## config.mk

```make
export PLATFORM = asap7
export DESIGN_NAME = a23_mem_arbiter
export DESIGN_NICKNAME = d
export VERILOG_FILES = /design/src/rtl/a23_mem_arb_pkg.sv /design/src/rtl/a23_mem_region_check.sv /design/src/rtl/a23_mem_arbiter.sv
export SDC_FILE = /design/constraint.sdc
export NUM_CORES = 1
export LEC_CHECK = 0
export BUFFER_PORTS_ARGS = -buffer_cell BUFx2_ASAP7_75t_R
export CORE_UTILIZATION = 55
export CORNER = BC
export CTS_CLUSTER_SIZE = 16
export DETAILED_ROUTE_END_ITERATION = 7
export PLACE_DENSITY = 0.95
export SLEW_MARGIN = 10
export SYNTH_ARGS = -nofsm -noshare
export SYNTH_HDL_FRONTEND = slang
export SYNTH_SLANG_ARGS = --single-unit
```

## constraint.sdc

```tcl
# times in ps, capacitances in fF
create_clock -name i_clk -period 445 [get_ports i_clk]
set_input_delay 89 -clock i_clk [delete_from_list [all_inputs] [get_ports i_clk]]
set_output_delay 89 -clock i_clk [all_outputs]
set_load 2 [all_outputs]
```

## src/rtl/a23_mem_arb_pkg.sv

```systemverilog
// Shared types and constants for the a23 memory arbiter: FSM states, memory-map
// regions and the byte-enable patterns a data write may legally use.
package a23_mem_arb_pkg;

    typedef enum logic [1:0] {
        StIdle   = 2'd0,
        StAccess = 2'd1,
        StDone   = 2'd2
    } arb_state_e;

    localparam logic [7:0] REG_CODE  = 8'h00;
    localparam logic [7:0] REG_G     = 8'h01;
    localparam logic [7:0] REG_E     = 8'h02;
    localparam logic [7:0] REG_OUT   = 8'h03;
    localparam logic [7:0] REG_STACK = 8'h04;

    localparam logic [3:0] BE_WORD = 4'b1111;
    localparam logic [3:0] BE_B0   = 4'b0001;
    localparam logic [3:0] BE_B1   = 4'b0010;
    localparam logic [3:0] BE_B2   = 4'b0100;
    localparam logic [3:0] BE_B3   = 4'b1000;

    function automatic logic be_is_legal(input logic [3:0] be);
        return (be == BE_WORD) || (be == BE_B0) || (be == BE_B1) ||
               (be == BE_B2) || (be == BE_B3);
    endfunction

endpackage

```

## src/rtl/a23_mem_region_check.sv

```systemverilog
// Combinational legality check of one memory access against the a23 memory map.
module a23_mem_region_check
    import a23_mem_arb_pkg::*;
(
    input  logic [31:0] address_i,
    input  logic        write_en_i,
    input  logic [3:0]  byte_enable_i,
    output logic        write_legal_o,
    output logic        read_mapped_o,
    output logic        err_o
);

    logic [7:0] region;
    logic       region_writable;
    logic       word_aligned_ok;

    always_comb begin
        region          = address_i[31:24];
        region_writable = (region == REG_CODE) || (region == REG_OUT) || (region == REG_STACK);
        // A full-word write must be word aligned; single-byte lanes carry their own offset.
        word_aligned_ok = (byte_enable_i != BE_WORD) || (address_i[1:0] == 2'b00);
        read_mapped_o   = (region == REG_CODE) || (region == REG_G) || (region == REG_E) ||
                          (region == REG_OUT) || (region == REG_STACK);
        write_legal_o   = write_en_i && region_writable && be_is_legal(byte_enable_i) &&
                          word_aligned_ok;
        err_o           = write_en_i ? !write_legal_o : !read_mapped_o;
    end

endmodule

```

## src/rtl/a23_mem_arbiter.sv

```systemverilog
// Arbitrates the a23 fetch and data ports onto one memory port: data has priority,
// a starvation counter forces a fetch grant after STARVE_LIMIT consecutive data grants.
module a23_mem_arbiter
    import a23_mem_arb_pkg::*;
#(
    parameter int unsigned STARVE_LIMIT = 4
) (
    input  logic        i_clk,
    input  logic        i_rst,
    input  logic        i_f_req,
    input  logic [31:0] i_f_address,
    output logic        o_f_ack,
    output logic [31:0] o_f_rdata,
    input  logic        i_d_req,
    input  logic [31:0] i_d_address,
    input  logic [31:0] i_d_write,
    input  logic        i_d_write_en,
    input  logic [3:0]  i_d_byte_enable,
    output logic        o_d_ack,
    output logic [31:0] o_d_rdata,
    output logic        o_d_err,
    output logic [31:0] o_m_address,
    output logic [31:0] o_m_write,
    output logic        o_m_write_en,
    output logic [3:0]  o_m_byte_enable,
    input  logic [31:0] i_m_read
);

    localparam logic [3:0] StarveMax = 4'(STARVE_LIMIT);

    arb_state_e  state_q, state_d;
    logic [3:0]  starve_q, starve_d;
    logic        data_win_q, data_win_d;
    logic [31:0] addr_q, addr_d;
    logic [31:0] wdata_q, wdata_d;
    logic        we_q, we_d;
    logic [3:0]  be_q, be_d;
    logic [31:0] f_rdata_q, f_rdata_d;
    logic [31:0] d_rdata_q, d_rdata_d;

    logic fetch_win;
    logic bus_active;
    logic chk_write_legal;
    logic chk_read_mapped;
    logic chk_err;

    a23_mem_region_check u_region_check (
        .address_i     (addr_q),
        .write_en_i    (we_q),
        .byte_enable_i (be_q),
        .write_legal_o (chk_write_legal),
        .read_mapped_o (chk_read_mapped),
        .err_o         (chk_err)
    );

    always_comb begin
        state_d    = state_q;
        starve_d   = starve_q;
        data_win_d = data_win_q;
        addr_d     = addr_q;
        wdata_d    = wdata_q;
        we_d       = we_q;
        be_d       = be_q;
        f_rdata_d  = f_rdata_q;
        d_rdata_d  = d_rdata_q;
        fetch_win  = i_f_req && (!i_d_req || (starve_q == StarveMax));

        case (state_q)
            StIdle: begin
                if (!i_f_req || fetch_win) begin
                    starve_d = 4'd0;
                end else if (starve_q < StarveMax) begin
                    starve_d = starve_q + 4'd1;
                end
                if (i_f_req || i_d_req) begin
                    data_win_d = !fetch_win;
                    addr_d     = fetch_win ? i_f_address : i_d_address;
                    wdata_d    = fetch_win ? 32'd0 : i_d_write;
                    we_d       = !fetch_win && i_d_write_en;
                    be_d       = fetch_win ? BE_WORD : i_d_byte_enable;
                    state_d    = StAccess;
                end
            end
            StAccess: begin
                // Unmapped regions read as zero; only the winner's register is updated.
                if (data_win_q) begin
                    d_rdata_d = chk_read_mapped ? i_m_read : 32'd0;
                end else begin
                    f_rdata_d = chk_read_mapped ? i_m_read : 32'd0;
                end
                state_d = StDone;
            end
            StDone:  state_d = StIdle;
            default: state_d = StIdle;
        endcase
    end

    always_ff @(posedge i_clk) begin
        if (i_rst) begin
            state_q    <= StIdle;
            starve_q   <= 4'd0;
            data_win_q <= 1'b0;
            addr_q     <= 32'd0;
            wdata_q    <= 32'd0;
            we_q       <= 1'b0;
            be_q       <= 4'd0;
            f_rdata_q  <= 32'd0;
            d_rdata_q  <= 32'd0;
        end else begin
            state_q    <= state_d;
            starve_q   <= starve_d;
            data_win_q <= data_win_d;
            addr_q     <= addr_d;
            wdata_q    <= wdata_d;
            we_q       <= we_d;
            be_q       <= be_d;
            f_rdata_q  <= f_rdata_d;
            d_rdata_q  <= d_rdata_d;
        end
    end

    always_comb begin
        bus_active      = (state_q == StAccess);
        o_m_address     = bus_active ? addr_q : 32'd0;
        o_m_write       = bus_active ? wdata_q : 32'd0;
        o_m_byte_enable = bus_active ? be_q : 4'd0;
        o_m_write_en    = bus_active && we_q && chk_write_legal;
        o_f_ack         = (state_q == StDone) && !data_win_q;
        o_d_ack         = (state_q == StDone) && data_win_q;
        o_d_err         = o_d_ack && chk_err;
        o_f_rdata       = f_rdata_q;
        o_d_rdata       = d_rdata_q;
    end

endmodule

```

==> flow_metrics.env, run 1 <==
export IMPL_status="complete, no violations"
export IMPL_ctsHoldBuffers=0
export IMPL_final_net_count=1205
export IMPL_layout_setup_ws_ps=66.4
export IMPL_hold_slack_ps=43.4
export IMPL_syn_nets=985
export IMPL_chipWidth_um=15.8
export IMPL_max_freq_ghz=2.64
export IMPL_path_max_fanout=33
export IMPL_finalSetupViolations=0
export IMPL_fin_skew_ps=4.43
export IMPL_worstMarginPinSlew_ps=217
export IMPL_dp_hpwl_um=1710
export IMPL_die_area_um2=250
export IMPL_cp_data_arrival_time_ps=290
export IMPL_path_clk_slew_ps=11
export IMPL_slew_violations=0
export IMPL_syn_avg_cell_area_um2=0.124
export IMPL_drt_pass1_iter_count=4
export IMPL_drt_iter0_markers=253
export IMPL_wl_um=2390
export IMPL_yosysTopAreaCellShare_pct=38.9
export IMPL_synthCells=848
export IMPL_period_share_pct=85.1
export IMPL_rsz0062_at_grt="no"
export IMPL_cp_end_kind="primary output"
export IMPL_finish_utilization_pct=68.9
export IMPL_cp_depth=5
export IMPL_synth_area_um2=105
export IMPL_hold_viol=0
export IMPL_num_vias=8291
export IMPL_clockBufferDepth=2
export IMPL_grt_max_degree=72
export IMPL_rows=50
export IMPL_grt_pass1_vias=7733
export IMPL_path_buf_inv=3
export IMPL_powerDensity_nw_per_um2=10300
export IMPL_vdd_drop_max_v=0.00350
export IMPL_cpMaxStageDelayCell="BUFx3"
export IMPL_drtAntennaViolNets=0
export IMPL_routabilityCongestion=0.556
export IMPL_ff2ff_path_depth=4
export IMPL_drive_gt1_share_pct=49.6
export IMPL_ys_warn_count=1
export IMPL_overflow=0
export IMPL_grt_pass1_wl_um=3730
export IMPL_drv_cap=0
export IMPL_die_h_um=15.8
export IMPL_fin_crit_ps=379
export IMPL_synthTopCellsByArea="DFFHQNx1, NOR2x1, OA21x2"
export IMPL_initial_core_util_pct=56.5
export IMPL_mostFrequentLayoutCells="BUFx2, NOR2x1, DFFHQNx1"
export IMPL_area_delta_synth_final_pct=22.0
export IMPL_hold_depth=2
export IMPL_grt_usage_pct=11.4
export IMPL_dpl_cell_count=1149
export IMPL_fillers=927
export IMPL_root_buffer="BUFx4"
export IMPL_cts_htree_levels=4
export IMPL_ys_types=28
export IMPL_place_area_um2=122
export IMPL_worstPathCellList="INVx1 -> NAND2x2 -> BUFx3 -> NOR2x1 -> BUFx2"
export IMPL_cpPeakStageDelay_ps=55
export IMPL_cp_top_family="buffers and inverters"
export IMPL_hold_class="in -> reg"
export IMPL_final_cells=1180
export IMPL_layout_commonest_cell="BUFx2"
export IMPL_detail_route_vias_per_cell=7.03
export IMPL_final_cell_area_um2=128
export IMPL_dp_slack_ps=136
export IMPL_port_buffers=272
export IMPL_ys_flop_type="DFFHQNx1"
export IMPL_design_core_area_um2=186
export IMPL_criticalPathCategory="reg -> out"
export IMPL_cts_resized_gates=0
export IMPL_setup_tns_final_ps=0
export IMPL_slew_headroom_pct=32.2
export IMPL_yosysSeqAreaShare_pct=38.9
export IMPL_start_kind="flop"
export IMPL_drc_errors=0
export IMPL_yosysTopAreaCell="DFFHQNx1"
export IMPL_cts_tree="done"
export IMPL_cp_required_ps=356
export IMPL_power_leakage_nw=80.3
export IMPL_cts_sinks=140
export IMPL_async_flop_share_pct=0
export IMPL_numCtsBuffers=17
export IMPL_finalPower_mw=1.32
export IMPL_ys_ff_latch=140
export IMPL_insertion_delay_ps=62
export IMPL_wl_per_cell_um=2.03
export IMPL_diodes=0
export IMPL_post_cts_setup_buffers=0
export IMPL_num_io_pins=273
## cells in the mapped netlist, drive strengths merged, types with 2 or more instances
cell type    n
AO21         6
OR3          4
AOI21       34
INV         79
AND4         2
OA211       72
AOI211       5
OR4         35
BUF         83
OA31         2
NAND2        5
DFFHQN     140
OA21       100
NOR2       164
AND3        70
OAI21        3
AND2         6
OR2         33
## worst reg2reg max path, stage delays in order, from the launching register on
cell      delay, ps
DFFHQNx1         63
AND2x4           31
OA21x2           76
OA211x2          88
AOI211x1         12
## power breakdown
part | leakage [nW] | internal [mW] | switching [mW] | total (mW)
Combinational | 52.1 | 0.116 | 0.127 | 0.243
Sequential | 22.8 | 0.516 | 0.0296 | 0.546
Clock | 5.35 | 0.336 | 0.199 | 0.535
## state kept, by name, summed over array words and instances (netlist names)
register and cells:
be_q 4, wdata_q 32, addr_q 32, data_win_q 1, we_q 1, o_d_rdata 32
o_f_rdata 32, starve_q 4, state_q 2
## per-layer routing
metal / vias to the layer above / global-route usage, % / wire (um)
M3: 651 / 21.3 / 1070
M7: - / 0 / 0
M1: 3287 / - / -
M2: 4199 / 23.8 / 789
M6: 0 / 0 / 0
M5: 0 / 4.79 / 160
M4: 154 / 6.61 / 376
## cell families after synthesis
| kind of cell | Yosys count | synth area share (%) |
|---|---|---|
| compound gates | 223 | 23.8 |
| buf+inv | 162 | 9.52 |
| flops | 140 | 38.9 |
| simple gates | 321 | 27.5 |
| xor+xnor | 2 | 0.306 |
## final cells by class
class / count / area (um^2) / share of cell area (%)
clock inverter: 6 / 0.510 / 0.398
inverter: 79 / 3.47 / 2.71
clock buffer: 25 / 5.21 / 4.06
sequential: 140 / 40.8 / 31.9
tap: 100 / 2.92 / 2.28
multi-input combinational: 546 / 54.2 / 42.3
timing repair buffer: 284 / 20.9 / 16.3
## path summary, 6_finish.rpt
kind                      startpoint             to  slack [ps]
hold / removal    i_d_byte_enable[1]        be_q[1]          43
setup / recovery          state_q[0]  o_m_write[27]          66
hold reg to reg          starve_q[2]    starve_q[2]          44
setup reg to reg          state_q[1]        be_q[0]         160
Note: power is estimated with default switching activity, not from simulation.
==> run 2: changes to the inputs <==
- SYNTH_HIERARCHICAL: unset -> 1
- SYNTH_MINIMUM_KEEP_SIZE: unset -> 0
==> run 2 against run 1 <==
Worst setup slack gained 22 ps. Die area is 1.5% higher. Critical path type unchanged. Hold slack got worse by 1.2 ps. Non-clock buffer count decreased by 5.
==> flow_metrics.env, run 2 <==
export IMPL_status="complete, no violations"
export IMPL_die_area_um2=254
export IMPL_ys_top_cells_by_count="INVx1, AND3x1, DFFHQNx1"
export IMPL_wl_um=2720
export IMPL_yosysTopAreaCellShare_pct=38.2
export IMPL_grt_usage_pct=12.5
export IMPL_hold_slack_ps=42.3
export IMPL_root_buffer="BUFx4"
export IMPL_cts_resized_gates=0
export IMPL_ys_flop_type="DFFHQNx1"
export IMPL_vdd_drop_max_v=0.00353
export IMPL_path_max_fanout=65
export IMPL_final_cells=1215
export IMPL_dp_hpwl_um=1860
export IMPL_drt_pass1_iter_count=4
export IMPL_cp_required_ps=356
export IMPL_drc_errors=0
export IMPL_ys_ff_latch=140
export IMPL_synth_most_common_cell="INVx1"
export IMPL_syn_avg_cell_area_um2=0.119
export IMPL_async_flop_share_pct=0
export IMPL_ctsHoldBuffers=0
export IMPL_syn_nets=1036
export IMPL_criticalPathCategory="reg -> out"
export IMPL_numCtsBuffers=17
export IMPL_rsz0062_at_grt="no"
export IMPL_dp_slack_ps=156
export IMPL_rows=51
export IMPL_num_io_pins=273
export IMPL_diodes=0
export IMPL_fin_skew_ps=3.12
export IMPL_drive_gt1_share_pct=38.5
export IMPL_insertion_delay_ps=61
export IMPL_initial_core_util_pct=55.9
export IMPL_synthTopCellsByArea="DFFHQNx1, AND3x1, BUFx2"
export IMPL_layout_setup_ws_ps=88.3
export IMPL_cts_sinks=140
export IMPL_finalSetupViolations=0
export IMPL_ys_types=29
export IMPL_yosysTopAreaCell="DFFHQNx1"
export IMPL_period_share_pct=80.2
export IMPL_chipWidth_um=15.9
export IMPL_detail_route_vias_per_cell=7.79
export IMPL_routabilityCongestion=0.572
export IMPL_mostFrequentLayoutCells="BUFx2, INVx1, AND3x1"
export IMPL_hold_start="i_rst"
export IMPL_slew_headroom_pct=18.7
export IMPL_grt_pass1_wl_um=4140
export IMPL_slew_violations=0
export IMPL_grt_pass1_vias=8551
export IMPL_max_freq_ghz=2.80
export IMPL_start_kind="flop"
export IMPL_path_buf_inv=3
export IMPL_hold_viol=0
export IMPL_design_core_area_um2=191
export IMPL_cts_htree_levels=4
export IMPL_grt_max_degree=82
export IMPL_synthCells=899
export IMPL_ys_warn_count=33
export IMPL_cp_top_family="buffers and inverters"
export IMPL_cpPeakStageDelay_ps=53
export IMPL_layout_commonest_cell="BUFx2"
export IMPL_path_clk_slew_ps=12
export IMPL_synth_area_um2=107
export IMPL_worstPathCellList="INVx1 -> OR5x1 -> NOR2x1 -> BUFx3 -> OAI21x1 -> AND2x2 -> BUFx2"
export IMPL_drtAntennaViolNets=0
export IMPL_port_buffers=272
export IMPL_fin_crit_ps=357
export IMPL_finalPower_mw=1.42
export IMPL_die_h_um=15.9
export IMPL_overflow=0
export IMPL_cts_tree="done"
export IMPL_area_delta_synth_final_pct=20.8
export IMPL_final_net_count=1237
export IMPL_drv_cap=0
export IMPL_hold_class="in -> reg"
export IMPL_power_leakage_nw=80.3
export IMPL_num_vias=9464
export IMPL_cp_end_kind="primary output"
export IMPL_post_cts_setup_buffers=0
export IMPL_clockBufferDepth=2
export IMPL_cpMaxStageDelayCell="BUFx3"
export IMPL_cp_data_arrival_time_ps=268
export IMPL_setup_tns_final_ps=0
export IMPL_rr_startpoint="starve_q[2]"
export IMPL_powerDensity_nw_per_um2=11000
export IMPL_worstMarginPinSlew_ps=260
export IMPL_drt_iter0_markers=276
export IMPL_cp_startpoint="addr_q[29]"
export IMPL_yosysSeqAreaShare_pct=38.2
export IMPL_dpl_cell_count=1183
export IMPL_wl_per_cell_um=2.24
run 2: metal layers:
metal  global-route usage, %  routed length, um  vias up
M4                      6.89                476      175
M6                         0                  0        0
M5                      4.34                160        0
M1                         -                  -     3576
M7                         0                  0        -
M2                      26.5                845     4817
M3                      23.9               1240      896
run 2: path summary, 6_finish.rpt:
check | to | slack (ps) | depth (start not counted)
worst max register to register | wdata_q[14] | 151 | 5
worst max-delay path | o_d_err | 88 | 7
worst min-delay path | starve_q[1] | 42 | 2
worst min register to register | be_q[1] | 43 | 1
run 2: worst register-to-register path, stage delays in order, from the launching register on:
cell	delay [ps]
DFFHQNx1	34
BUFx3	31
INVx1	21
AND4x2	64
OAI21x1	83
AO32x1	56
run 2: cell type report:
type	count	area [um^2]
multi-input cells	516	52.1
fillers	976	62.1
repair buffers	279	20.5
clock inverters	8	0.962
well taps	102	2.97
flip-flops and latches	140	40.8
clock buffers	24	5.22
inverters	146	6.43
run 2: through the flow:
| stage | utilization, % | area (um^2) |
|---|---|---|
| 3_5_place_dp | 64.3 | 123 |
| 2_1_floorplan | - | 107 |
| 3_3_place_gp | 64.3 | 123 |
| 4_1_cts | 67.5 | 129 |
| 6_report | 67.5 | 129 |
| 5_1_grt | 67.5 | 129 |
run 2: cell families (layout without fill, tap and decap cells):
kind of cell | Yosys count | in the layout | synth area share, %
flip-flops | 140 | 140 | 38.2
AND/OR/NAND/NOR | 295 | 295 | 25.7
XOR/XNOR | 2 | 2 | 0.314
buffers and inverters | 243 | 457 | 13.0
AO/OA/AOI/OAI | 219 | 219 | 22.7
run 2: report_power, final:
group / total (mW) / internal [mW] / switching, mW
Combinational: 0.315 / 0.151 / 0.164
Clock: 0.553 / 0.342 / 0.211
Sequential: 0.553 / 0.535 / 0.0179
Total: 1.42 / 1.03 / 0.393
==> run 3: changes to the inputs <==
- CORE_UTILIZATION: 55 -> 47
- PLACE_DENSITY: 0.95 -> 0.88
- clock period: 445 -> 290 ps (I/O delays scaled with it)
==> run 3 against run 2 <==
The flow now finishes with violations (setup timing). Worst setup slack got worse by 100 ps. Non-clock buffer count increased by 26. Die area increased by 15%. Sequential share of layout area decreased by 0.91 points. Utilization decreased by 7.9 points. Sequential cell count unchanged. Critical path type unchanged. Largest cell class unchanged.
==> flow_metrics.env, run 3 (same netlist as run 2, synthesis figures left out) <==
export IMPL_wl_um=2760
export IMPL_criticalPathCategory="reg -> out"
export IMPL_root_buffer="BUFx4"
export IMPL_slew_violations=0
export IMPL_place_area_um2=125
export IMPL_cp_data_arrival_time_ps=248
export IMPL_worstMarginPinSlew_ps=146
export IMPL_status="finished with violations"
export IMPL_grt_max_degree=65
export IMPL_powerDensity_nw_per_um2=16500
export IMPL_cp_end_kind="primary output"
export IMPL_power_leakage_nw=83.5
export IMPL_num_io_pins=273
export IMPL_slew_headroom_pct=54.5
export IMPL_drt_pass1_iter_count=4
export IMPL_final_cell_area_um2=133
export IMPL_mostFrequentLayoutCells="BUFx2, INVx1, AND3x1"
export IMPL_final_net_count=1263
export IMPL_rsz0062_at_grt="yes"
export IMPL_layout_commonest_cell="BUFx2"
export IMPL_chipWidth_um=17.1
export IMPL_grt_pass1_vias=8836
export IMPL_start_kind="flop"
export IMPL_die_h_um=17.1
export IMPL_clockBufferDepth=2
export IMPL_area_delta_synth_final_pct=24.4
export IMPL_die_area_um2=292
export IMPL_fin_crit_ps=306
export IMPL_drtAntennaViolNets=0
export IMPL_finalSetupViolations=2
export IMPL_grt_usage_pct=11.1
export IMPL_worstPathCellList="INVx2 -> XOR2x1 -> OA211x2 -> OA211x2 -> AND3x2 -> INVx1 -> OR4x1 -> INVx1 -> BUFx3"
export IMPL_path_buf_inv=4
export IMPL_numCtsBuffers=17
export IMPL_cpMaxStageDelayCell="DFFHQNx1"
export IMPL_port_buffers=272
export IMPL_drt_iter0_markers=253
export IMPL_cts_sinks=140
export IMPL_drc_errors=0
export IMPL_multi_input_area_um2=52.1
export IMPL_drive_gt1_share_pct=40.3
export IMPL_vdd_drop_max_v=0.00697
export IMPL_hold_viol=0
export IMPL_overflow=0
export IMPL_diodes=0
export IMPL_finish_utilization_pct=59.6
export IMPL_final_cells=1249
export IMPL_rows=55
export IMPL_period_share_pct=105
export IMPL_setup_tns_final_ps=-24.0
export IMPL_wl_per_cell_um=2.21
export IMPL_num_vias=9483
export IMPL_drv_cap=0
export IMPL_path_clk_slew_ps=12
export IMPL_dpl_cell_count=1212
export IMPL_detail_route_vias_per_cell=7.59
export IMPL_initial_core_util_pct=47.9
export IMPL_layout_setup_ws_ps=-15.7
export IMPL_routabilityCongestion=0.548
export IMPL_grt_pass1_wl_um=4210
export IMPL_dp_hpwl_um=1940
export IMPL_insertion_delay_ps=62
export IMPL_finalPower_mw=2.20
export IMPL_hold_class="in -> reg"
export IMPL_final_seq_area_um2=40.9
export IMPL_cp_required_ps=232
export IMPL_max_freq_ghz=3.27
export IMPL_cpPeakStageDelay_ps=41
export IMPL_fin_skew_ps=3.28
export IMPL_cts_htree_levels=4
export IMPL_fillers=1107
export IMPL_cp_top_family="buffers and inverters"
export IMPL_design_core_area_um2=223
export IMPL_path_max_fanout=6
export IMPL_cts_tree="done"
export IMPL_violations="setup timing"
export IMPL_ctsHoldBuffers=0
## run 3: cell count changes in the layout (fill, tap and decap cells not counted), moves of 2 or more
cell          change
INVx2             +3
INVx1             -3
BUFx3            +21
BUFx2             -3
CKINVDCx6p67      +3
BUFx6f            +6
INVx3             -2
## run 3: cell type report
cell class,instances,area share (%)
clock buffers,20,3.52
repair buffers,305,17.4
flip-flops and latches,140,30.7
inverters,146,4.87
clock inverters,12,1.81
well taps,110,2.41
multi-input cells,516,39.2
## run 3: worst reg2reg max path, delay by kind of cell, from the launching register on
kind                   cells  stage delay [ps]
buffers and inverters      2               54
AOI/OAI and AO/OA          1               55
and+or+nand+nor            3               69
DFF                        1               36
## run 3: through the flow
step                hold slack (ps)  worst slack (ps)
finish                         10.3             -15.7
global route                   7.31             -24.0
CTS                            8.13             -18.0
detailed placement             41.8              32.5
global placement               41.8              36.0
floorplan                      40.5              52.5
## run 3: repair_timing
item | CTS | global route
resized for setup | 6 | 2
pin swaps | 5 | 4
setup buffers | 4 | 1
cloned | 0 | 0
endpoints found under the setup margin | 5 | 23
## run 3: path summary, 6_finish.rpt
path / cells after the start / start / end / slack (ps)
setup / recovery: 9 / be_q[2] / o_m_write_en / -16
hold / removal: 2 / i_rst / starve_q[1] / 10
setup reg to reg: 6 / addr_q[29] / o_d_rdata[28] / 67
hold reg to reg: 1 / be_q[0] / be_q[0] / 42
## run 3: report_power, final
part / total (mW) / internal, mW / switching, mW
combinational: 0.491 / 0.232 / 0.259
clock: 0.863 / 0.499 / 0.364
sequential: 0.845 / 0.820 / 0.0251
## run 3: layer usage
| layer | global-route usage [%] | wire [um] | vias up |
|---|---|---|---|
| M7 | 0 | 0 | - |
| M6 | 0 | 2 | 0 |
| M5 | 3.75 | 148 | 2 |
| M4 | 5.64 | 444 | 166 |
| M3 | 21.0 | 1230 | 844 |
| M2 | 24.4 | 933 | 4842 |
| M1 | - | - | 3629 |
